The PDK used here is ASAP7 with modified .lib files: the timing, capacitance and power values were changed, while the .lef, .gds and wire RC files are unchanged. All results below are for the modified .lib, and differ from what the original PDK gives.

[src/rtl/riscv_pkg.sv]
// Shared rename-stage sizing: physical register count, reset architectural mapping
// width and the preg index/count types used across the rename stage.
package riscv_pkg;

  localparam int unsigned NUM_PREGS      = 64;
  localparam int unsigned NUM_ARCH       = 32;
  localparam int unsigned NUM_FREE_PORTS = 2;
  localparam int unsigned PREG_W         = $clog2(NUM_PREGS);
  localparam int unsigned PREG_COUNT_W   = PREG_W + 1;

  typedef logic [PREG_W-1:0]       preg_idx_t;
  typedef logic [PREG_COUNT_W-1:0] preg_count_t;

endpackage

[src/rtl/phys_reg_freelist_if.sv]
// Rename/commit-side bundle of the physical register free list: allocation grant,
// commit, release ports, flush and the free count.
interface phys_reg_freelist_if #(
  parameter int unsigned NUM_PREGS      = 64,
  parameter int unsigned NUM_FREE_PORTS = 2
);

  localparam int unsigned IDX_W = $clog2(NUM_PREGS);

  logic                                  alloc_req;
  logic                                  alloc_valid;
  logic [IDX_W-1:0]                      alloc_preg;
  logic                                  commit_valid;
  logic [IDX_W-1:0]                      commit_preg;
  logic [NUM_FREE_PORTS-1:0]             free_valid;
  logic [NUM_FREE_PORTS-1:0][IDX_W-1:0]  free_preg;
  logic                                  flush;
  logic [IDX_W:0]                        free_count;

  modport master (
    output alloc_req, commit_valid, commit_preg, free_valid, free_preg, flush,
    input  alloc_valid, alloc_preg, free_count
  );

  modport slave (
    input  alloc_req, commit_valid, commit_preg, free_valid, free_preg, flush,
    output alloc_valid, alloc_preg, free_count
  );

endinterface

[src/rtl/priority_encoder.sv]
// Combinational priority encoder: index of the lowest set bit and, when TWO_SIDE
// is set, of the highest set bit. Both indices read zero when no bit is set.
module priority_encoder #(
  parameter int unsigned WIDTH    = 64,
  parameter bit          TWO_SIDE = 1'b0
) (
  input  logic [WIDTH-1:0]         req,
  output logic [$clog2(WIDTH)-1:0] out_LSB,
  output logic [$clog2(WIDTH)-1:0] out_MSB,
  output logic                     valid
);

  localparam int unsigned OUT_W = $clog2(WIDTH);

  always_comb begin
    out_LSB = '0;
    out_MSB = '0;
    valid   = |req;
    // Scan from opposite ends so the last hit wins: lowest for LSB, highest for MSB.
    for (int unsigned i = 0; i < WIDTH; i++) begin
      if (req[WIDTH-1-i]) begin
        out_LSB = OUT_W'(WIDTH-1-i);
      end
      if (TWO_SIDE && req[i]) begin
        out_MSB = OUT_W'(i);
      end
    end
  end

endmodule

[src/rtl/phys_reg_freelist.sv]
// Physical register free list: speculative and committed free bitmaps, lowest-index
// grant each cycle, release/commit at retirement and rollback to the committed map on flush.
module phys_reg_freelist
  import riscv_pkg::*;
#(
  parameter int unsigned NUM_PREGS      = riscv_pkg::NUM_PREGS,
  parameter int unsigned NUM_ARCH       = riscv_pkg::NUM_ARCH,
  parameter int unsigned NUM_FREE_PORTS = riscv_pkg::NUM_FREE_PORTS
) (
  input  logic                 clk,
  input  logic                 rst,
  phys_reg_freelist_if.slave   bus
);

  localparam int unsigned IDX_W = $clog2(NUM_PREGS);
  localparam int unsigned CNT_W = IDX_W + 1;
  localparam logic [NUM_PREGS-1:0] RESET_MAP   = {NUM_PREGS{1'b1}} << NUM_ARCH;
  localparam logic [CNT_W-1:0]     RESET_COUNT = CNT_W'(NUM_PREGS - NUM_ARCH);

  logic [NUM_PREGS-1:0] spec_free;
  logic [NUM_PREGS-1:0] arch_free;
  logic [NUM_PREGS-1:0] spec_free_nxt;
  logic [NUM_PREGS-1:0] arch_free_nxt;
  logic [CNT_W-1:0]     free_count_q;
  logic [CNT_W-1:0]     free_count_nxt;
  logic [CNT_W-1:0]     release_cnt;
  logic [IDX_W-1:0]     grant_lsb;
  logic [IDX_W-1:0]     grant_msb;
  logic                 grant_valid;
  logic                 alloc_fire;

  priority_encoder #(
    .WIDTH    (NUM_PREGS),
    .TWO_SIDE (1'b1)
  ) u_grant_enc (
    .req     (spec_free),
    .out_LSB (grant_lsb),
    .out_MSB (grant_msb),
    .valid   (grant_valid)
  );

  // Grant depends only on registered state so rename sees no input-to-output path.
  assign bus.alloc_valid = grant_valid;
  assign bus.alloc_preg  = grant_lsb;
  assign bus.free_count  = free_count_q;

  always_comb begin
    alloc_fire     = bus.alloc_req && grant_valid && !bus.flush;
    spec_free_nxt  = spec_free;
    arch_free_nxt  = arch_free;
    release_cnt    = '0;
    free_count_nxt = free_count_q;

    for (int unsigned k = 0; k < NUM_FREE_PORTS; k++) begin
      if (bus.free_valid[k]) begin
        spec_free_nxt[bus.free_preg[k]] = 1'b1;
        arch_free_nxt[bus.free_preg[k]] = 1'b1;
        release_cnt                     = release_cnt + CNT_W'(1);
      end
    end

    if (bus.commit_valid) begin
      arch_free_nxt[bus.commit_preg] = 1'b0;
    end

    if (alloc_fire) begin
      spec_free_nxt[grant_lsb] = 1'b0;
    end

    // Flush picks up this cycle's commit and release updates to the committed map.
    if (bus.flush) begin
      spec_free_nxt  = arch_free_nxt;
      free_count_nxt = CNT_W'($countones(arch_free_nxt));
    end else begin
      free_count_nxt = free_count_q + release_cnt - CNT_W'(alloc_fire);
    end
  end

  always_ff @(posedge clk or posedge rst) begin
    if (rst) begin
      spec_free    <= RESET_MAP;
      arch_free    <= RESET_MAP;
      free_count_q <= RESET_COUNT;
    end else begin
      spec_free    <= spec_free_nxt;
      arch_free    <= arch_free_nxt;
      free_count_q <= free_count_nxt;
    end
  end

  always_ff @(posedge clk) begin
    if (!rst) begin
      assert (32'(free_count_q) == $countones(spec_free))
        else $error("free_count %0d disagrees with spec_free popcount %0d",
                    free_count_q, $countones(spec_free));
      assert ((spec_free & ~arch_free) == '0)
        else $error("spec_free holds a preg that is live in arch_free");
      assert (!grant_valid || (grant_msb >= grant_lsb))
        else $error("grant encoder LSB %0d above MSB %0d", grant_lsb, grant_msb);
      assert (!bus.commit_valid || arch_free[bus.commit_preg])
        else $error("commit of preg %0d already live", bus.commit_preg);
      for (int unsigned k = 0; k < NUM_FREE_PORTS; k++) begin
        assert (!bus.free_valid[k] || !arch_free[bus.free_preg[k]])
          else $error("release of preg %0d already free on port %0d", bus.free_preg[k], k);
        for (int unsigned j = k + 1; j < NUM_FREE_PORTS; j++) begin
          assert (!(bus.free_valid[k] && bus.free_valid[j] && (bus.free_preg[k] == bus.free_preg[j])))
            else $error("ports %0d and %0d release the same preg %0d", k, j, bus.free_preg[k]);
        end
      end
    end
  end

endmodule
[src/flat_wrapper.sv]
// flat-port wrapper written by rule: the top's interface ports become plain ports
module phys_reg_freelist_flat import riscv_pkg::*;
#(
  parameter int unsigned NUM_PREGS      = riscv_pkg::NUM_PREGS,
  parameter int unsigned NUM_ARCH       = riscv_pkg::NUM_ARCH,
  parameter int unsigned NUM_FREE_PORTS = riscv_pkg::NUM_FREE_PORTS
)
  (clk, rst, bus_alloc_req, bus_commit_valid, bus_commit_preg, bus_free_valid, bus_free_preg, bus_flush, bus_alloc_valid, bus_alloc_preg, bus_free_count);
  phys_reg_freelist_if #(.NUM_PREGS(NUM_PREGS), .NUM_FREE_PORTS(NUM_FREE_PORTS)) bus_i ();
  input  logic clk;
  input  logic rst;
  input wire logic [$bits(bus_i.alloc_req)-1:0] bus_alloc_req;
  input wire logic [$bits(bus_i.commit_valid)-1:0] bus_commit_valid;
  input wire logic [$bits(bus_i.commit_preg)-1:0] bus_commit_preg;
  input wire logic [$bits(bus_i.free_valid)-1:0] bus_free_valid;
  input wire logic [$bits(bus_i.free_preg)-1:0] bus_free_preg;
  input wire logic [$bits(bus_i.flush)-1:0] bus_flush;
  output wire logic [$bits(bus_i.alloc_valid)-1:0] bus_alloc_valid;
  output wire logic [$bits(bus_i.alloc_preg)-1:0] bus_alloc_preg;
  output wire logic [$bits(bus_i.free_count)-1:0] bus_free_count;
  assign bus_i.alloc_req = bus_alloc_req;
  assign bus_i.commit_valid = bus_commit_valid;
  assign bus_i.commit_preg = bus_commit_preg;
  assign bus_i.free_valid = bus_free_valid;
  assign bus_i.free_preg = bus_free_preg;
  assign bus_i.flush = bus_flush;
  assign bus_alloc_valid = bus_i.alloc_valid;
  assign bus_alloc_preg = bus_i.alloc_preg;
  assign bus_free_count = bus_i.free_count;
  phys_reg_freelist #(.NUM_PREGS(NUM_PREGS), .NUM_ARCH(NUM_ARCH), .NUM_FREE_PORTS(NUM_FREE_PORTS)) u_core (.clk(clk), .rst(rst), .bus(bus_i));
endmodule
[config.mk]
export PLATFORM = asap7
export DESIGN_NAME = phys_reg_freelist_flat
export DESIGN_NICKNAME = d
export VERILOG_FILES = /design/src/rtl/riscv_pkg.sv /design/src/rtl/phys_reg_freelist_if.sv /design/src/rtl/priority_encoder.sv /design/src/rtl/phys_reg_freelist.sv /design/src/flat_wrapper.sv
export SDC_FILE = /design/constraint.sdc
export NUM_CORES = 1
export LEC_CHECK = 0
export BUFFER_PORTS_ARGS = -buffer_cell BUFx2_ASAP7_75t_R
export CORE_MARGIN = 3
export CORE_UTILIZATION = 30
export CORNER = TC
export DETAILED_ROUTE_END_ITERATION = 6
export PLACE_DENSITY_LB_ADDON = 0.2
export REMOVE_ABC_BUFFERS = 1
export SLEW_MARGIN = 20
export SYNTH_ARGS = -nofsm -noshare
export SYNTH_HDL_FRONTEND = slang
export SYNTH_SLANG_ARGS = --single-unit
export TC_NLDM_LIB_FILES = /design/modified/asap7sc7p5t_AO_RVT_TT_nldm_211120.lib /design/modified/asap7sc7p5t_INVBUF_RVT_TT_nldm_220122.lib /design/modified/asap7sc7p5t_OA_RVT_TT_nldm_211120.lib /design/modified/asap7sc7p5t_SIMPLE_RVT_TT_nldm_211120.lib /design/modified/asap7sc7p5t_SEQ_RVT_TT_nldm_220123.lib
[constraint.sdc]
# times in ps, capacitances in fF
create_clock -name clk -period 1320 [get_ports clk]
set_input_delay 132 -clock clk [delete_from_list [all_inputs] [get_ports clk]]
set_output_delay 132 -clock clk [all_outputs]
set_load 0.5 [all_outputs]
[asap7_excerpts/config.mk]
# From asap7/config.mk (excerpt)
# A value set with ?= is a default, which the design's own settings replace.
export DONT_USE_CELLS          = *x1p*_ASAP7* *xp*_ASAP7*
export DONT_USE_CELLS          += SDF* ICG*
export MIN_ROUTING_LAYER       ?= M2
export MIN_CLK_ROUTING_LAYER   ?= M4
export MAX_ROUTING_LAYER       ?= M7
[asap7_excerpts/tech.lef]
# From asap7/lef/asap7_tech_1x_201209.lef (excerpt)
LAYER M1
  TYPE ROUTING ;
  DIRECTION VERTICAL ;
  PITCH 0.036 ;
  WIDTH 0.018 ;
END M1
LAYER M2
  TYPE ROUTING ;
  DIRECTION HORIZONTAL ;
  WIDTH 0.018 ;
  PITCH 0.045 0.036 ;
END M2
LAYER M3
  TYPE ROUTING ;
  DIRECTION VERTICAL ;
  PITCH 0.036 ;
  WIDTH 0.018 ;
END M3
LAYER M4
  TYPE ROUTING ;
  DIRECTION HORIZONTAL ;
  PITCH 0.048 ;
  WIDTH 0.024 ;
END M4
LAYER M5
  TYPE ROUTING ;
  DIRECTION VERTICAL ;
  PITCH 0.048 ;
  WIDTH 0.024 ;
END M5
LAYER M6
  TYPE ROUTING ;
  DIRECTION HORIZONTAL ;
  PITCH 0.064 ;
  WIDTH 0.032 ;
END M6
LAYER M7
  TYPE ROUTING ;
  DIRECTION VERTICAL ;
  PITCH 0.064 ;
  WIDTH 0.032 ;
  TYPE ROUTING ;
  DIRECTION VERTICAL ;
END M7
# From asap7/lef/asap7sc7p5t_28_R_1x_220121a.lef (excerpt)
SITE asap7sc7p5t
  CLASS CORE ;
  SIZE 0.054 BY 0.270 ;
END asap7sc7p5t
[asap7_excerpts/setRC.tcl]
# From asap7/setRC.tcl (excerpt)
# kohm/um and fF/um, for estimates until the routed wires are extracted.
set_layer_rc -layer M2 -resistance 4.62311E-02 -capacitance 1.84542E-01
set_layer_rc -layer M3 -resistance 3.63251E-02 -capacitance 1.53955E-01
set_layer_rc -layer M4 -resistance 2.03083E-02 -capacitance 1.89434E-01
set_layer_rc -layer M5 -resistance 1.93005E-02 -capacitance 1.71593E-01
set_layer_rc -layer M6 -resistance 1.18619E-02 -capacitance 1.76146E-01
set_layer_rc -layer M7 -resistance 1.25311E-02 -capacitance 1.47030E-01
set_wire_rc -signal -resistance 3.23151E-02 -capacitance 1.73323E-01
set_wire_rc -clock -resistance 5.13971E-02 -capacitance 1.44549E-01
[asap7_excerpts/modified/cells.lib]
/* modified .lib: these are not the original PDK's values */
/* An excerpt, not the whole library; the values are the modified ones that the flow read. It holds,
   for a selection of cell families, the type with the most instances after synthesis of the first
   run. Some cells of the worst setup path after layout of the first run are included. Delay tables
   are given for some arcs of that path, cut to the rows and columns near its slews and loads. Of an
   arc's conditions, only those that set its delay on the path are kept. The other tables are
   samples, cut to their first index points. Units and nominal conditions, the same in each file,
   are given once. Everything else is left out. */
/* /design/modified/asap7sc7p5t_AO_RVT_TT_nldm_211120.lib (modified) */
library (asap7sc7p5t_AO_RVT_TT_nldm_211120) {
  delay_model : table_lookup;
  capacitive_load_unit (1,ff);
  leakage_power_unit : "1pW";
  time_unit : "1ps";
  voltage_unit : "1V";
  nom_voltage : 0.7;
  lu_table_template (delay_template_7x7_x1) {
    variable_1 : input_net_transition;
    variable_2 : total_output_net_capacitance;
  }
  power_lut_template (power_template_7x7_x1) {
    variable_1 : input_transition_time;
    variable_2 : total_output_net_capacitance;
  }
  cell (AO21x1_ASAP7_75t_R) {
    area : 0.08748;
    leakage_power () {
      value : 71.5865;
    }
    pin (Y) {
      direction : output;
      function : "(A1 * A2) + (B)";
      max_capacitance : 46.08;
      internal_power () {
        related_pin : "B";
        when : "(!A1 * !A2)";
        rise_power (power_template_7x7_x1) {
          index_1 ("5, 10");
          index_2 ("0.72, 1.44, 2.88");
          values ( \
            "0.138469, 0.144023, 0.14857", \
            "0.132769, 0.13801, 0.142724" \
          );
        }
      }
    }
    pin (A1) {
      direction : input;
      capacitance : 0.400338;
    }
    pin (A2) {
      direction : input;
      capacitance : 0.410414;
    }
    pin (B) {
      direction : input;
      capacitance : 0.410931;
    }
  }
  cell (AO22x1_ASAP7_75t_R) {
    area : 0.13122;
    pin (Y) {
      direction : output;
      function : "(A1 * A2) + (B1 * B2)";
      max_capacitance : 46.08;
      timing () {
        related_pin : "B1";
        timing_sense : positive_unate;
        timing_type : combinational;
        when : "(!A1 * A2 * B2)";
        cell_fall (delay_template_7x7_x1) {
          index_1 ("20, 40, 80");
          index_2 ("1.44, 2.88, 5.76, 11.52");
          values ( \
            "31.7806, 37.1574, 46.8109, 65.2017", \
            "37.7695, 43.1934, 52.8899, 71.2548", \
            "47.0309, 52.6927, 62.4696, 81.0104" \
          );
        }
      }
    }
    pin (A1) {
      direction : input;
      capacitance : 0.268766;
    }
    pin (A2) {
      direction : input;
      capacitance : 0.294175;
    }
    pin (B1) {
      direction : input;
      capacitance : 0.285791;
    }
    pin (B2) {
      direction : input;
      capacitance : 0.304878;
    }
  }
}
/* /design/modified/asap7sc7p5t_INVBUF_RVT_TT_nldm_220122.lib (modified) */
library (asap7sc7p5t_INVBUF_RVT_TT_nldm_211120) {
  lu_table_template (delay_template_7x7_x1) {
    variable_1 : input_net_transition;
    variable_2 : total_output_net_capacitance;
  }
  cell (BUFx2_ASAP7_75t_R) {
    area : 0.0729;
    leakage_power () {
      value : 162.347;
    }
    pin (Y) {
      direction : output;
      function : "A";
      max_capacitance : 92.16;
      timing () {
        related_pin : "A";
        timing_sense : positive_unate;
        timing_type : combinational;
        cell_rise (delay_template_7x7_x1) {
          index_1 ("5, 10");
          index_2 ("5.76, 11.52, 23.04");
          values ( \
            "32.9115, 47.2662, 75.6064", \
            "35.1923, 49.4616, 77.7706" \
          );
        }
      }
    }
    pin (A) {
      direction : input;
      capacitance : 0.560993;
    }
  }
  cell (INVx1_ASAP7_75t_R) {
    area : 0.04374;
    leakage_power () {
      value : 34.788;
    }
    pin (Y) {
      direction : output;
      function : "!A";
      max_capacitance : 46.08;
      timing () {
        related_pin : "A";
        timing_sense : negative_unate;
        timing_type : combinational;
        cell_rise (delay_template_7x7_x1) {
          index_1 ("10, 20, 40, 80");
          index_2 ("0.72, 1.44, 2.88");
          values ( \
            "7.74243, 10.3382, 15.4085", \
            "10.3179, 13.5891, 18.8365", \
            "13.964, 18.4218, 25.1301", \
            "18.7646, 25.0297, 34.4792" \
          );
        }
      }
    }
    pin (A) {
      direction : input;
      capacitance : 0.632327;
    }
  }
}
/* /design/modified/asap7sc7p5t_OA_RVT_TT_nldm_211120.lib (modified) */
library (asap7sc7p5t_OA_RVT_TT_nldm_211120) {
  lu_table_template (delay_template_7x7_x1) {
    variable_1 : input_net_transition;
    variable_2 : total_output_net_capacitance;
  }
  cell (OA21x2_ASAP7_75t_R) {
    area : 0.10206;
    leakage_power () {
      value : 128.032;
    }
    pin (Y) {
      direction : output;
      function : "(A1 * B) + (A2 * B)";
      max_capacitance : 92.16;
      timing () {
        related_pin : "B";
        timing_sense : positive_unate;
        timing_type : combinational;
        when : "(A1 * !A2)";
        cell_rise (delay_template_7x7_x1) {
          index_1 ("10, 20");
          index_2 ("1.44, 2.88, 5.76");
          values ( \
            "24.7791, 28.7492, 35.6536", \
            "27.251, 31.2147, 38.1066" \
          );
        }
      }
    }
    pin (A1) {
      direction : input;
      capacitance : 0.432654;
    }
    pin (A2) {
      direction : input;
      capacitance : 0.456215;
    }
    pin (B) {
      direction : input;
      capacitance : 0.44667;
    }
  }
}
/* /design/modified/asap7sc7p5t_SIMPLE_RVT_TT_nldm_211120.lib (modified) */
library (asap7sc7p5t_SIMPLE_RVT_TT_nldm_211120) {
  lu_table_template (delay_template_7x7_x1) {
    variable_1 : input_net_transition;
    variable_2 : total_output_net_capacitance;
  }
  power_lut_template (power_template_7x7_x1) {
    variable_1 : input_transition_time;
    variable_2 : total_output_net_capacitance;
  }
  cell (AND2x2_ASAP7_75t_R) {
    area : 0.08748;
    pin (Y) {
      direction : output;
      function : "(A * B)";
      max_capacitance : 92.16;
      timing () {
        related_pin : "A";
        timing_sense : positive_unate;
        timing_type : combinational;
        cell_rise (delay_template_7x7_x1) {
          index_1 ("40, 80");
          index_2 ("1.44, 2.88");
          values ( \
            "24.0377, 27.2962", \
            "28.9384, 32.3365" \
          );
        }
      }
    }
    pin (A) {
      direction : input;
      capacitance : 0.468826;
    }
    pin (B) {
      direction : input;
      capacitance : 0.510532;
    }
  }
  cell (AND3x1_ASAP7_75t_R) {
    area : 0.08748;
    leakage_power () {
      value : 103.783;
    }
    pin (Y) {
      direction : output;
      function : "(A * B * C)";
      max_capacitance : 46.08;
    }
    pin (A) {
      direction : input;
      capacitance : 0.572062;
    }
    pin (B) {
      direction : input;
      capacitance : 0.536425;
    }
    pin (C) {
      direction : input;
      capacitance : 0.535721;
    }
  }
  cell (FAx1_ASAP7_75t_R) {
    area : 0.20412;
    leakage_power () {
      value : 120.948;
    }
    pin (CON) {
      direction : output;
      function : "(!A * !B) + (!A * !CI) + (!B * !CI)";
      max_capacitance : 46.08;
      timing () {
        related_pin : "A";
        timing_sense : negative_unate;
        timing_type : combinational;
        when : "(B * !CI)";
        cell_rise (delay_template_7x7_x1) {
          index_1 ("20, 40, 80, 160");
          index_2 ("0.72, 1.44, 2.88");
          values ( \
            "18.676, 23.1584, 32.0254", \
            "22.7099, 27.3713, 36.2854", \
            "28.5271, 34.1861, 44.2099", \
            "36.6306, 43.7163, 56.1363" \
          );
        }
      }
      internal_power () {
        related_pin : "CI";
        when : "(!A * B)";
        rise_power (power_template_7x7_x1) {
          index_1 ("5, 10, 20");
          index_2 ("0.72, 1.44, 2.88");
          values ( \
            "0.235938, 0.236854, 0.237722", \
            "0.234269, 0.235076, 0.236143", \
            "0.229177, 0.231623, 0.233136" \
          );
        }
      }
    }
    pin (SN) {
      direction : output;
      function : "(A * B * !CI) + (A * !B * CI) + (!A * B * CI) + (!A * !B * !CI)";
      max_capacitance : 46.08;
    }
    pin (A) {
      direction : input;
      capacitance : 1.64426;
    }
    pin (B) {
      direction : input;
      capacitance : 1.79704;
    }
    pin (CI) {
      direction : input;
      capacitance : 1.34501;
    }
  }
  cell (NAND2x1_ASAP7_75t_R) {
    area : 0.08748;
    leakage_power () {
      value : 64.7772;
    }
    pin (Y) {
      direction : output;
      function : "(!A) + (!B)";
      max_capacitance : 46.08;
      timing () {
        related_pin : "A";
        timing_sense : negative_unate;
        timing_type : combinational;
        cell_rise (delay_template_7x7_x1) {
          index_1 ("10, 20, 40");
          index_2 ("0.72, 1.44");
          values ( \
            "12.2134, 15.3055", \
            "15.9082, 18.942", \
            "21.5448, 25.5735" \
          );
        }
      }
    }
    pin (A) {
      direction : input;
      capacitance : 1.00999;
    }
    pin (B) {
      direction : input;
      capacitance : 1.01014;
    }
  }
  cell (NOR2x1_ASAP7_75t_R) {
    area : 0.08748;
    leakage_power () {
      value : 67.2915;
    }
    pin (Y) {
      direction : output;
      function : "(!A * !B)";
      max_capacitance : 46.08;
      timing () {
        related_pin : "A";
        timing_sense : negative_unate;
        timing_type : combinational;
        cell_rise (delay_template_7x7_x1) {
          index_1 ("5, 10, 20");
          index_2 ("0.72, 1.44");
          values ( \
            "8.07165, 10.5117", \
            "9.37932, 11.8386", \
            "11.4555, 14.1921" \
          );
        }
      }
    }
    pin (A) {
      direction : input;
      capacitance : 0.811102;
    }
    pin (B) {
      direction : input;
      capacitance : 0.823916;
    }
  }
  cell (OR2x2_ASAP7_75t_R) {
    area : 0.08748;
    pin (Y) {
      direction : output;
      function : "(A) + (B)";
      max_capacitance : 92.16;
      timing () {
        related_pin : "A";
        timing_sense : positive_unate;
        timing_type : combinational;
        cell_fall (delay_template_7x7_x1) {
          index_1 ("20, 40");
          index_2 ("1.44, 2.88");
          values ( \
            "29.451, 33.1506", \
            "34.4703, 38.2011" \
          );
        }
      }
    }
    pin (A) {
      direction : input;
      capacitance : 0.385105;
    }
    pin (B) {
      direction : input;
      capacitance : 0.395781;
    }
  }
  cell (OR3x1_ASAP7_75t_R) {
    area : 0.08748;
    leakage_power () {
      value : 55.3204;
    }
    pin (Y) {
      direction : output;
      function : "(A) + (B) + (C)";
      max_capacitance : 46.08;
    }
    pin (A) {
      direction : input;
      capacitance : 0.449547;
    }
    pin (B) {
      direction : input;
      capacitance : 0.420327;
    }
    pin (C) {
      direction : input;
      capacitance : 0.420544;
    }
  }
  cell (TIEHIx1_ASAP7_75t_R) {
    area : 0.04374;
    leakage_power () {
      value : 1.04343;
    }
    pin (H) {
      direction : output;
      function : "1";
    }
  }
  cell (XOR2x2_ASAP7_75t_R) {
    area : 0.16038;
    leakage_power () {
      value : 260.832;
    }
    pin (Y) {
      direction : output;
      function : "(A * !B) + (!A * B)";
      max_capacitance : 92.16;
      timing () {
        related_pin : "A";
        timing_sense : positive_unate;
        timing_type : combinational;
        when : "!B";
        cell_rise (delay_template_7x7_x1) {
          index_1 ("5, 10, 20");
          index_2 ("1.44, 2.88");
          values ( \
            "18.8138, 22.0046", \
            "19.7991, 22.9876", \
            "21.6259, 24.7996" \
          );
        }
      }
    }
    pin (A) {
      direction : input;
      capacitance : 0.653794;
    }
    pin (B) {
      direction : input;
      capacitance : 0.690142;
    }
  }
}
/* /design/modified/asap7sc7p5t_SEQ_RVT_TT_nldm_220123.lib (modified) */
library (asap7sc7p5t_SEQ_RVT_TT_nldm_220123) {
  lu_table_template (delay_template_7x7) {
    variable_1 : input_net_transition;
    variable_2 : total_output_net_capacitance;
  }
  power_lut_template (passive_power_template_7x1) {
    variable_1 : input_transition_time;
  }
  cell (DFFASRHQNx1_ASAP7_75t_R) {
    area : 0.37908;
    leakage_power () {
      value : 343.38;
    }
    pin (QN) {
      direction : output;
      function : "IQN";
      max_capacitance : 46.08;
      timing () {
        related_pin : "CLK";
        timing_sense : non_unate;
        timing_type : rising_edge;
        cell_rise (delay_template_7x7) {
          index_1 ("5, 10");
          index_2 ("0.72, 1.44");
          values ( \
            "45.1317, 49.6959", \
            "46.6494, 51.2121" \
          );
        }
      }
    }
    pin (CLK) {
      direction : input;
      capacitance : 0.45827;
      internal_power () {
        when : "(!D * !RESETN * !SETN * !QN)";
        rise_power (passive_power_template_7x1) {
          index_1 ("5, 10, 20");
          values ( \
            "0.269684, 0.266749, 0.26182" \
          );
        }
      }
    }
    pin (D) {
      direction : input;
      capacitance : 0.556062;
    }
    pin (RESETN) {
      direction : input;
      capacitance : 0.732392;
    }
    pin (SETN) {
      direction : input;
      capacitance : 1.06866;
    }
    ff (IQN,IQNN) {
      clear : "!SETN";
      clocked_on : "CLK";
      next_state : "!D";
      preset : "!RESETN";
    }
  }
}
The following results are with the modified .lib, not the original.
=== Yosys cells after proc, flatten, opt, wreduce, memory -nomap -nowiden ===
Cells that the tools add are included.

* Input port bits: 25
* Word-level logic and storage cells: 175
* Output and inout port bits: 14
* Register bits: 135

* $add $sub $neg: 66
* Magnitude comparators: 8
* Bitwise operators: 8
* Reduce and logical (&&, ||, !) cells: 8
* Mux-type cells: 82

{| class="wikitable"
|+ Operators with widths
! operator !! number
|-
| 64-bit two-way mux || 7
|-
| 6-bit two-way mux || 64
|-
| 64-bit OR || 4
|-
| 7-bit adder || 32
|-
| 64-bit AND || 2
|-
| 64-bit inverter || 2
|-
| 1-bit by 1-bit adder with 2-bit output || 32
|-
| 64-bit OR reduction || 1
|-
| 6-bit by 7-bit less-than comparator with 1-bit output (second input constant) || 4
|-
| 1-bit demux with 6-bit select || 4
|-
| 6-bit by 1-bit >= comparator with 1-bit output (second input constant) || 4
|-
| 7-bit two-way mux || 2
|-
| 7-bit by 1-bit subtractor with 7-bit output || 1
|-
| 1-bit logical AND || 6
|-
| 1-bit two-way mux || 5
|-
| 1-bit by 1-bit adder with 2-bit output (second input constant) || 1
|-
| 1-bit zero test || 1
|}

=== Logic depth before layout (Yosys ltp) ===
Gate-level depths: netlist of the first run.

* Depth after elaboration: 72
* Mapped depth: 31
* Depth with buffers taken out: 29

=== Cells and area by module ===
A second synthesis of the first run with hierarchy kept.

* Cells, all modules: 1285
* Area total of the unflattened synthesis: 159.491 um^2

{| class="wikitable"
|+ Modules (own cells, without submodules)
! module !! area each (um^2) !! seq. area each (um^2) !! cells each !! instances
|-
| phys_reg_freelist || 138.058 || 51.176 || 1034 || 1
|-
| priority_encoder || 21.433 || 0.000 || 251 || 1
|}

=== Worst setup path before layout of the first run ===
No wires, ideal clock.

* Path kind: input port to flip-flop
* From: input port bus_free_valid[0]
* To: register u_core.free_count_q[6], in the netlist u_core.bus.free_count[6]
* Setup time: 16.5 ps
* Slack: 465.6 ps
* Required time: 1303.5 ps
* Arrival time: 837.9 ps
* Path buffers: 4
* Cell stages on the path: 31
* Path through: BUFx2 AND2x2 AND3x1 BUFx2 AOI22x1 AO22x1 OR2x2 BUFx2 FAx1 FAx1 INVx1 FAx1 INVx1 FAx1 INVx1 FAx1 INVx1 FAx1 INVx1 FAx1 INVx1 AND3x1 FAx1 INVx1 FAx1 INVx1 FAx1 INVx1 AND3x1 AO21x1 BUFx2

* Word-level cells in the longest chain between the ends: 12
* Elaborated cells between the ends (all ways): 74
* Classes of those cells: add/sub (66); mux (6); bitwise (2)

{| class="wikitable"
|+ Ends and longest elaborated chain
! item !! line !! text
|-
| from (decl) || flat_wrapper.sv:15 || <nowiki>input wire logic [$bits(bus_i.free_valid)-1:0] bus_free_valid;</nowiki>
|-
| 64-bit two-way mux || phys_reg_freelist.sv:55 || <nowiki>if (bus.free_valid[k]) begin</nowiki>
|-
| 64-bit OR (no source line) || n/a ||
|-
| 64-bit two-way mux || phys_reg_freelist.sv:55 ||
|-
| 64-bit AND (no source line) || n/a ||
|-
| 64-bit two-way mux || phys_reg_freelist.sv:62 || <nowiki>if (bus.commit_valid) begin</nowiki>
|-
| 1-bit by 1-bit adder with 2-bit output (not written as such) || phys_reg_freelist.sv:73 || <nowiki>free_count_nxt = CNT_W'($countones(arch_free_nxt));</nowiki>
|-
| 7-bit adder (not written as such) (5 in a row) || phys_reg_freelist.sv:73 ||
|-
| 7-bit two-way mux * || phys_reg_freelist.sv:71 || <nowiki>if (bus.flush) begin</nowiki>
|-
| via u_core.free_count_nxt[6] || phys_reg_freelist.sv:25 || <nowiki>logic [CNT_W-1:0] free_count_nxt;</nowiki>
|-
| to (signal assigned) || phys_reg_freelist.sv:87 || <nowiki>free_count_q <= free_count_nxt;</nowiki>
|-
| to (decl) || phys_reg_freelist.sv:24 || <nowiki>logic [CNT_W-1:0] free_count_q;</nowiki>
|}

The timed path passes the listed nets; every way through them passes the cells marked *.

=== Worst setup path after layout of the first run ===
* From: input port bus_free_valid[0]
* To: register u_core.free_count_q[4], in the netlist u_core.bus.free_count[4]

Same word-level chain as after synthesis.

=== The excerpt's cells in the synthesized netlist of the first run ===
{| class="wikitable"
|+ Instances and area
! cell !! number !! total area (um^2)
|-
| INVx1 || 195 || 8.529
|-
| DFFASRHQNx1 || 135 || 51.176
|-
| AO21x1 || 100 || 8.748
|-
| OA21x2 || 65 || 6.634
|-
| FAx1 || 59 || 12.043
|-
| AND3x1 || 59 || 5.161
|-
| BUFx2 || 58 || 4.228
|-
| AND2x2 || 50 || 4.374
|-
| NAND2x1 || 41 || 3.587
|-
| XOR2x2 || 28 || 4.491
|-
| OR3x1 || 21 || 1.837
|-
| AO22x1 || 15 || 1.968
|-
| NOR2x1 || 15 || 1.312
|-
| OR2x2 || 4 || 0.350
|-
| TIEHIx1 || 1 || 0.044
|-
| types not in the excerpt (19) || 301 || 40.110
|-
| total || 1147 || 154.592
|}

=== Worst setup path after layout of the first run, arc by arc ===
Extracted parasitics: loads include the wires, and delays are computed at the effective capacitance, not at the whole load.

* Path kind: input port to flip-flop
* Arrival at the input port: 132.0 ps

{| class="wikitable"
|+ Arc by arc
! cell !! pins !! edge in and out !! wire delay to the input (ps) !! input transition (ps) !! fanout !! load capacitance (fF) !! cell delay (ps) !! output arrival (ps)
|-
| BUFx2 || A to Y || rise to rise || 0.1 || 0.2 || 10 || 8.66 || 36.3 || 168.3
|-
| AND2x2 || A to Y || rise to rise || 3.7 || 56.3 || 3 || 1.97 || 27.2 || 199.3
|-
| AND3x1 || C to Y || rise to rise || 0.2 || 13.5 || 8 || 9.20 || 53.4 || 252.9
|-
| AOI22x1 || B2 to Y || rise to fall || 1.4 || 79.4 || 2 || 1.66 || 28.0 || 282.2
|-
| AO22x1 || B1 to Y || fall to fall || 0.4 || 32.5 || 4 || 3.24 || 42.0 || 324.5
|-
| OR2x2 || A to Y || fall to fall || 0.4 || 28.6 || 1 || 1.77 || 32.4 || 357.3
|-
| FAx1 || A to SN || fall to fall || 0.1 || 13.7 || 1 || 1.94 || 49.0 || 406.5
|-
| FAx1 || A to CON || fall to rise || 0.2 || 48.1 || 2 || 2.28 || 34.1 || 440.8
|-
| FAx1 || CON to SN || rise to fall || 0.0 || 48.0 || 1 || 0.70 || 15.0 || 455.8
|-
| INVx1 || A to Y || fall to rise || 0.1 || 23.9 || 1 || 1.40 || 14.3 || 470.1
|-
| FAx1 || CI to SN || rise to fall || 0.1 || 16.5 || 1 || 0.75 || 31.5 || 501.7
|-
| INVx1 || A to Y || fall to rise || 0.1 || 21.9 || 1 || 1.42 || 13.9 || 515.7
|-
| (+4 left out) || n/a || n/a || n/a || n/a || n/a || n/a || n/a || n/a
|-
| FAx1 || B to SN || rise to fall || 0.2 || 20.1 || 1 || 0.77 || 32.7 || 644.2
|-
| INVx1 || A to Y || fall to rise || 0.1 || 21.8 || 1 || 1.84 || 15.5 || 659.7
|-
| FAx1 || B to SN || rise to fall || 0.1 || 19.2 || 1 || 0.68 || 31.2 || 691.0
|-
| INVx1 || A to Y || fall to rise || 0.0 || 21.2 || 2 || 1.60 || 14.4 || 705.5
|-
| AND3x1 || A to Y || rise to rise || 0.2 || 17.3 || 2 || 1.98 || 28.0 || 733.6
|-
| FAx1 || CI to CON || rise to fall || 0.1 || 21.2 || 1 || 0.66 || 14.7 || 748.4
|-
| INVx1 || A to Y || fall to rise || 0.0 || 18.0 || 1 || 1.44 || 12.9 || 761.3
|-
| FAx1 || CI to CON || rise to fall || 0.1 || 15.4 || 1 || 0.70 || 13.5 || 774.9
|-
| INVx1 || A to Y || fall to rise || 0.0 || 18.1 || 1 || 1.44 || 12.9 || 787.9
|-
| FAx1 || CI to SN || rise to fall || 0.1 || 15.4 || 1 || 1.10 || 36.4 || 824.4
|-
| NAND2x1 || A to Y || fall to rise || 0.1 || 29.3 || 1 || 0.51 || 17.5 || 842.0
|-
| OA21x2 || B to Y || rise to rise || 0.0 || 18.8 || 1 || 0.59 || 24.6 || 866.7
|}

* Arrival time: 866.7 ps
* Required time: 1399.9 ps
* Slack: 533.2 ps

The following results are with the modified .lib, not the original.
==> summary.txt, run 1 <==
Global routing
  • Largest net degree at the start of global routing: between 80 and 90
  • GR Overflow Total: 0
  • GRT Total Usage: 7.32%
  • First-pass GRT wire length: around 7.1 mm
  • Vias in the first global route: 10,128

Routing
  • Via count: 11,925
  • M4 WL: 549 um
  • Drt first pass iters: 4
  • M3 WL: between 2 and 2.5 mm
  • M2 WL: 1.91 mm
  • Initial drt markers: roughly 340
  • Vias/cell: about 8.2
  • Top Layer Used: M5
  • Post-route DRC: 0
  • Routed Antenna Nets: 0
  • WL final: approximately 5.1 mm
  • Routed len/inst: around 3.5 um

STA
  • Fin Clk Skew: 10.8 ps
  • Slew Viols, Final: 0
  • F_max: 1270 MHz
  • Fin. Hold Viols: 0
  • Final setup TNS: 0 ps
  • Slew headroom: 44.8%
  • RSZ-0062 raised after global routing: no
  • Worst slew pin tran: 176 ps
  • Fin crit share: 59.6%
  • Final worst path period need: slightly below 800 ps
  • # setup viols final: 0

Floorplan
  • Die Area: 824 um^2
  • Site Rows: 83
  • Die Ht: approximately 29 um
  • Io pins: 39
  • Initial Util: 30.5%
  • Die Width: approximately 29 um
  • Core box area: 507 um^2

Worst setup path
  • Required time of the critical path: approximately 1400 ps
  • Reg-to-reg startpoint: u_core.arch_free[40]
  • Worst-path fanout max: 10
  • CP Launch Type: primary input
  • Critical setup path kind: in2reg
  • Crit path capture type: register
  • Worst R2R End: u_core.bus.free_count[4]
  • Worst R2R Path Depth: 24
  • Worst path arrival time: 867 ps
  • FF-to-FF setup slack: 662 ps

Clock tree
  • CTS hold repair buffers: 0
  • Cts repair resizes: 0
  • Total CTS buffers: 17
  • CTS sink count: about 140
  • CTS root buf: BUFx8
  • Worst skew pair latency: 109 ps
  • TritonCTS clock tree: built
  • Setup Buffers After CTS: 0
  • H-tree levels: 4
  • Deepest clock path buffer count: 2
  • Clk slew on worst S/H paths: 16 ps

Logic synthesis
  • Syn_area_per_cell: ~0.13 um^2
  • Synth warnings: 1
  • Post-Syn Area: 155 um^2
  • Async S/R FF share, synth: 100%
  • Gate Count Post-Synth: 1,147
  • Cell variety after synth: 34
  • Synth Register Bits: 135
  • Yosys top cell area share: between 30% and 40%
  • Main synth FF type: DFFASRHQNx1
  • Seq/Total Area, Yosys: between 30% and 40%
  • Largest cells by area after synthesis: DFFASRHQNx1 33%, AOI22x1 9.1%, FAx1 7.8%
  • Area leader, netlist: DFFASRHQNx1

Final layout
  • Share of layout cells above drive strength 1: 21.4%
  • Fill cells: roughly 2,500
  • Synth-to-layout area growth: 11.3%
  • Final layout net count: 1,368
  • Register area: 51.2 um^2
  • Antenna Cells: 0
  • Multi-input gate area: 90.4 um^2

Hold path
  • Min-delay worst type: in2async

Placed design
  • Number of port buffers: 38
  • HPWL Detailed: ~3.8 mm
  • GPL Wtd Cong: 0.624

Flow run
  • Max-cap violations: 0

Outcome
  • Status: finished, final reports clean
==> cells by family after synthesis <==
family                     count (synthesis)  share of synthesized area, %
AOI/OAI and AO/OA                        404                          30.9
buffers and inverters                    255                          8.41
and+or+nand+nor                          243                          14.6
DFF                                      135                          33.1
adders and majority gates                 60                          7.88
xor gates and xnor gates                  49                          5.08
other                                      1                        0.0283
==> how the worst max path moves through the flow <==
stage | start | to | cells past startpoint
after detailed placement | bus_free_valid[0] | u_core.bus.free_count[4] | 27
final | bus_free_valid[0] | u_core.bus.free_count[4] | 27
after global routing | bus_free_valid[0] | u_core.bus.free_count[4] | 27
after CTS | bus_free_valid[0] | u_core.bus.free_count[4] | 27
after floorplan | bus_free_preg[0] | u_core.bus.free_count[4] | 27
after global placement | bus_free_preg[1] | u_core.bus.free_count[4] | 27
==> synthesized netlist by cell type (4+ instances only) <==
cell,instances
OA31x2,9
AOI21x1,49
AO22x1,15
AOI22x1,97
FAx1,59
OR3x1,21
AND3x1,59
AO21x1,100
NAND2x1,41
NAND3x1,7
BUFx2,58
NOR2x1,15
AO32x1,11
XOR2x2,28
OA21x2,65
OR2x2,4
DFFASRHQNx1,135
AND4x1,34
OA211x2,13
XNOR2x2,21
OAI21x1,34
OR4x1,8
INVx1,195
OA22x2,6
AND2x2,50
==> routing by layer <==
layer  up-vias  track usage [%]
M1        3966                -
M2        7094             16.8
M3         791             14.2
M4          74             2.64
M5           0             2.06
M6           0                0
M7           -                0
==> layout by cell type (no fill, tap or decap), types with 9 or more instances in the layout <==
| master | instances |
|---|---|
| AND2x2 | 50 |
| AND3x1 | 59 |
| AND4x1 | 34 |
| AO21x1 | 100 |
| AO22x1 | 15 |
| AO32x1 | 11 |
| AOI21x1 | 49 |
| AOI22x1 | 97 |
| BUFx16f | 17 |
| BUFx2 | 37 |
| DFFASRHQNx1 | 135 |
| FAx1 | 59 |
| INVx1 | 194 |
| NAND2x1 | 41 |
| NOR2x1 | 15 |
| OA211x2 | 13 |
| OA21x2 | 65 |
| OA31x2 | 9 |
| OAI21x1 | 34 |
| OR3x1 | 21 |
| TIEHIx1 | 135 |
| XNOR2x2 | 21 |
| XOR2x2 | 28 |
==> state kept, by name, summed over array words and instances (netlist names) <==
signal,cells
u_core.spec_free,64
u_core.bus.free_count,7
u_core.arch_free,64
==> area by class of cell <==
cell class	count	area share, %
tie	135	3.43
inverter	195	4.98
sequential	135	29.7
timing repair buffer	44	2.30
multi-input combinational	756	52.5
tap	166	2.81
clock inverter	9	0.568
clock buffer	22	3.63
==> stage by stage <==
| step | hold WS, ps | utilization [%] | setup slack, ps | std cells | cell area, um^2 |
|---|---|---|---|---|---|
| floorplan | 47.9 | - | 538 | 1221 | 156 |
| global placement | 50.9 | 32.4 | 442 | 1429 | 164 |
| detailed placement | 50.5 | 32.4 | 443 | 1429 | 164 |
| CTS | 50.1 | 33.8 | 541 | 1460 | 171 |
| global route | 39.8 | 33.9 | 509 | 1462 | 172 |
| finish | 44.6 | 33.9 | 533 | 1462 | 172 |
==> worst max-delay path, cell delays in order <==
cell     delay [ps]
BUFx2            36
AND2x2           27
AND3x1           53
AOI22x1          28
AO22x1           42
OR2x2            32
FAx1             49
FAx1             49
INVx1            14
FAx1             32
INVx1            14
FAx1             32
INVx1            15
FAx1             33
INVx1            16
FAx1             33
INVx1            15
FAx1             31
INVx1            14
AND3x1           28
FAx1             15
INVx1            13
FAx1             14
INVx1            13
FAx1             36
NAND2x1          18
OA21x2           25
Power of run 1 is left out: the tool's default activity adds up to more than one toggle a clock period on the data nets, which glitch-free logic cannot reach.
==> inputs of run 2 (changes only) <==
--- a/config.mk
+++ b/config.mk
@@ -5,6 +5,7 @@
 export SDC_FILE = /design/constraint.sdc
 export NUM_CORES = 1
 export LEC_CHECK = 0
+export ABC_AREA = 1
 export BUFFER_PORTS_ARGS = -buffer_cell BUFx2_ASAP7_75t_R
 export CORE_MARGIN = 3
 export CORE_UTILIZATION = 30
==> constraint.sdc (replaced) <==
# times in ps, capacitances in fF
create_clock -name clk -period 820 [get_ports clk]
set_input_delay 82 -clock clk [delete_from_list [all_inputs] [get_ports clk]]
set_output_delay 82 -clock clk [all_outputs]
set_load 0.5 [all_outputs]
The following results are with the modified .lib, not the original.
==> summary.txt, run 2 <==
Routing
  • Drt first pass iters: 4
  • Vias/cell: 7.22
  • WL final: 5.71 mm
  • Via count: about 14,000
  • Routed len/inst: 2.98 um
  • M2 WL: 2.32 mm
  • Post-route DRC: 0
  • M4 WL: approximately 470 um
  • Initial drt markers: between 200 and 300
  • Routed Antenna Nets: 0
  • M3 WL: between 2 and 3 mm

Logic synthesis
  • Adder-cell area share of the yosys netlist: 6.86%
  • XOR/XNOR Fraction of Synth Area: 4.88%
  • Syn_area_per_cell: about 0.12 um^2
  • Async S/R FF share, synth: 100%
  • Synth cell count leaders: 330 x INVx1, 139 x NAND2x1, 135 x DFFASRHQNx1, 101 x OAI21x1, 85 x AOI21x1
  • Area fraction in compound gates after synthesis: 23.7%
  • Largest family of logic cells by synthesized area: simple AND/OR/NAND/NOR gates
  • Yosys top cell area share: 28.8%
  • Simple-Gate Fraction of Synth Area: 24.4%
  • Main synth FF type: DFFASRHQNx1
  • Synth warnings: 1
  • Post-Syn Area: 177 um^2
  • Cell variety after synth: 33
  • Area leader, netlist: DFFASRHQNx1
  • Top-count cell post-synth: INVx1
  • Synth Register Bits: 135
  • Gate Count Post-Synth: approximately 1,400
  • Largest cells by area after synthesis: DFFASRHQNx1 29%, INVx1 8.1%, NAND2x1 6.9%
  • Seq/Total Area, Yosys: 28.8%

Floorplan
  • Die Area: about 920 um^2
  • Die Width: 30.3 um
  • Die Ht: 30.3 um
  • Site Rows: 89
  • Initial Util: a little under a third
  • Io pins: 39
  • Core box area: 583 um^2

Clock tree
  • TritonCTS clock tree: built
  • H-tree levels: 4
  • CTS root buf: BUFx8
  • Worst skew pair latency: 107 ps
  • CTS hold repair buffers: 0
  • Clk slew on worst S/H paths: 17 ps
  • Deepest clock path buffer count: 2
  • Total CTS buffers: 17
  • CTS sink count: 135

Global routing
  • GR Overflow Total: 0
  • Largest net degree at the start of global routing: 78
  • GRT Total Usage: 7.38%
  • First-pass GRT wire length: 8.08 mm
  • Vias in the first global route: 12,072

Final layout
  • Share of layout cells above drive strength 1: ~25%
  • Most frequent cells in the layout: 329 x INVx1, 145 x BUFx3, 139 x NAND2x1
  • Antenna Cells: 0
  • Synth-to-layout area growth: 18.0%
  • Fill cells: approximately 2,900
  • Final layout net count: 1,809
  • Most common cell after layout, fill and taps aside: INVx1

STA
  • Slew headroom: 26.2%
  • Slew Viols, Final: 0
  • Final worst path period need: 777 ps
  • F_max: 1290 MHz
  • Worst setup margin: 42.6 ps
  • Fin Clk Skew: 9.06 ps
  • # setup viols final: 0
  • RSZ-0062 raised after global routing: no
  • Fin. Hold Viols: 0
  • Worst slew pin tran: 236 ps
  • Fin crit share: 94.8%

Worst setup path
  • Crit path capture type: output pin
  • Reg-to-reg startpoint: u_core.spec_free[61]
  • Worst path arrival time: 695 ps
  • Worst-path fanout max: 16
  • Critical setup path kind: reg2out
  • Critical Path Stages: 34
  • Worst stage delay on the critical path: 67 ps
  • Worst Setup EP: bus_alloc_preg[0]
  • CP top delay family: compound AO/OA/AOI/OAI gates
  • Highest-delay cell along the critical path: DFFASRHQNx1
  • Required time of the critical path: approximately 740 ps
  • CP Launch Type: register
  • Worst R2R Path Depth: 36
  • FF-to-FF setup slack: 126 ps
  • CP bufs+invs: 3
  • Critical path launch point: u_core.spec_free[60]
  • Worst R2R End: u_core.spec_free[47]

Hold path
  • Min-delay worst type: in2async

Placed design
  • Number of port buffers: 38
  • Worst slack, placed: -10.1 ps
  • GPL Wtd Cong: 0.618
  • HPWL Detailed: 4.51 mm

Outcome
  • Status: finished, final reports clean

Flow run
  • Max-cap violations: 0
## run 2: worst min-delay path by stage
stage / to / slack, ps / depth (start not counted)
after floorplan: u_core.arch_free[23] / 49 / 1
after global placement: u_core.arch_free[47] / 51 / 1
after detailed placement: u_core.arch_free[55] / 52 / 1
after CTS: u_core.bus.free_count[3] / 11 / 2
after global routing: u_core.bus.free_count[3] / 7 / 2
final: u_core.bus.free_count[3] / 6 / 2
## run 2: cells by family (layout without fill, tap and decap cells)
family / Yosys count / after routing
buf+inv: 405 / 563
simple gates: 437 / 437
fa+ha+maj: 60 / 60
xor+xnor: 54 / 54
flops: 135 / 135
other cells: 1 / 135
compound gates: 354 / 354
## run 2: through the flow
step | utilization, % | area, um^2 | instances | hold WS, ps | TNS (ps)
floorplan | - | 178 | 1506 | 48.8 | 0
global placement | 34.4 | 200 | 1877 | 50.7 | -4.33
detailed placement | 34.4 | 200 | 1877 | 51.8 | -18.9
CTS | 35.7 | 208 | 1910 | 10.7 | 0
global route | 35.9 | 209 | 1916 | 6.92 | 0
finish | 35.9 | 209 | 1916 | 6.14 | 0
## run 2: final cells by class
type	count	area, um^2	area share, %
Timing Repair Buffer	200	18.6	8.90
Sequential cell	135	51.2	24.4
Clock inverter	12	1.82	0.871
Clock buffer	20	5.89	2.81
Multi-Input combinational cell	905	106	50.7
Tap cell	178	5.19	2.48
Inverter	331	14.6	6.95
Tie cell	135	5.90	2.82
## run 2: repair_timing
item	CTS	global route
setup endpoints to repair	1	1
gates resized for setup	2	4
setup buffers	1	4
## run 2: layer usage
layer	GRT usage (%)	part of all wire (%)
M7	0	0
M6	0	0
M5	1.26	1.6
M4	1.77	8.2
M3	15.1	50
M2	17.5	41
Power of run 2 is left out for the same reason.
==> inputs of run 3 (changes only) <==
==> constraint.sdc (replaced) <==
# times in ps, capacitances in fF
create_clock -name clk -period 790 [get_ports clk]
set_input_delay 79 -clock clk [delete_from_list [all_inputs] [get_ports clk]]
set_output_delay 79 -clock clk [all_outputs]
set_load 0.5 [all_outputs]
The following results are with the modified .lib, not the original.
==> summary.txt, run 3 (same netlist as run 2, synthesis figures left out) <==
STA
  • Worst slew pin tran: 242 ps
  • Fin crit share: between 90% and 100%
  • Fin. Hold Viols: 0
  • F_max: 1340 MHz
  • Worst setup margin: 42.8 ps
  • Slew Viols, Final: 0
  • Final worst path period need: ~750 ps
  • # setup viols final: 0
  • Slew headroom: 24.3%
  • RSZ-0062 raised after global routing: no
  • Fin Clk Skew: ~9.4 ps

Routing
  • Routed Antenna Nets: 0
  • Drt first pass iters: 4
  • WL final: 5.82 mm
  • Via count: 14,376
  • Routed len/inst: approximately 3 um
  • Vias/cell: 7.26
  • Post-route DRC: 0
  • Initial drt markers: 220

Worst setup path
  • Worst-path fanout max: 5
  • Crit path capture type: output pin
  • Worst stage delay on the critical path: 67 ps
  • Worst R2R Path Depth: 36
  • CP Launch Type: register
  • Required time of the critical path: roughly 710 ps
  • CP dominant cell by count: AOI21x1
  • Highest-delay cell along the critical path: DFFASRHQNx1
  • FF-to-FF setup slack: 114 ps
  • Critical setup path kind: reg2out
  • Worst path arrival time: 668 ps
  • Reg-to-reg startpoint: u_core.spec_free[61]
  • Worst R2R End: u_core.spec_free[38]

Floorplan
  • Die Area: 919 um^2
  • Initial Util: a little under a third
  • Core box area: approximately 580 um^2
  • Die Ht: 30.3 um
  • Site Rows: between 80 and 90
  • Die Width: ~30 um
  • Io pins: 39

Clock tree
  • H-tree levels: 4
  • Deepest clock path buffer count: 2
  • Cts repair resizes: 0
  • Worst skew pair latency: roughly 110 ps
  • CTS root buf: BUFx8
  • CTS sink count: 135
  • Setup Buffers After CTS: 0
  • TritonCTS clock tree: built
  • CTS hold repair buffers: 0
  • Clk slew on worst S/H paths: 17 ps
  • Total CTS buffers: 17

Final layout
  • Final core occ: 36.7%
  • Design area: 214 um^2
  • Final layout net count: about 1,900
  • Share of layout cells above drive strength 1: 27.3%
  • Most frequent cells in the layout: 329 x INVx1, 204 x BUFx3, 139 x NAND2x1
  • Most common cell after layout, fill and taps aside: INVx1
  • Fill cells: 2,935
  • Fin cells: 1,979
  • Antenna Cells: 0
  • Synth-to-layout area growth: 20.5%

Global routing
  • Largest net degree at the start of global routing: 78
  • GRT Total Usage: 7.54%
  • GR Overflow Total: 0
  • First-pass GRT wire length: 8.27 mm
  • Vias in the first global route: 12,635

Placed design
  • HPWL Detailed: 4.60 mm
  • Dpl cells: between 1,500 and 2,000
  • Worst slack, placed: -34.0 ps
  • Placed Area: 207 um^2
  • Number of port buffers: 38
  • GPL Wtd Cong: ~0.64

Hold path
  • Min-delay worst type: in2async

Flow run
  • Max-cap violations: 0

Outcome
  • Status: finished, final reports clean
run 3: changes by cell type in the layout (fill, tap and decap cells not counted), sizes merged:
| cell | before | now |
|---|---|---|
| INV | 340 | 344 |
| CKINVDC | 3 | 0 |
| BUF | 220 | 282 |
run 3: worst max-delay path by stage:
stage                              start                  endpoint  slack, ps  cells after the start
finish              u_core.spec_free[61]         bus_alloc_preg[0]         43                     34
global route        u_core.spec_free[61]         bus_alloc_preg[0]          7                     34
CTS                 u_core.spec_free[61]         bus_alloc_preg[0]         34                     34
detailed placement     bus_free_valid[0]  u_core.bus.free_count[4]        -34                     27
global placement       bus_free_preg[10]  u_core.bus.free_count[4]        -29                     27
floorplan              bus_free_valid[0]  u_core.bus.free_count[4]         49                     27
run 3: metrics by stage:
| stage | TNS (ps) | hold slack [ps] |
|---|---|---|
| after global routing | 0 | 9.37 |
| after CTS | 0 | 6.43 |
| final | 0 | 8.44 |
| after floorplan | 0 | 48.8 |
| after detailed placement | -100 | 52.0 |
| after global placement | -83.6 | 50.9 |
run 3: worst max-delay path: cells and delay by family, from the launching register on:
kind,cells,cell delay [ps]
flops,1,67
buf+inv,2,41
compound gates,31,436
simple gates,1,13
run 3: layout make-up:
cell class	count	area, um^2	area share, %
tie	135	5.90	2.76
multi-input combinational	905	106	49.7
sequential	135	51.2	23.9
clock buffer	19	5.58	2.61
inverter	331	14.6	6.81
timing repair buffer	263	24.0	11.2
tap	178	5.19	2.43
clock inverter	13	1.18	0.552
run 3: per-layer routing:
metal	global-route usage (%)	wire [um]	up-vias
M1	-	-	4999
M2	18.0	2330	8428
M3	15.1	2830	835
M4	1.59	499	100
M5	1.90	158	8
M6	0	0	6
M7	0	4	-
Power of run 3 is left out for the same reason.
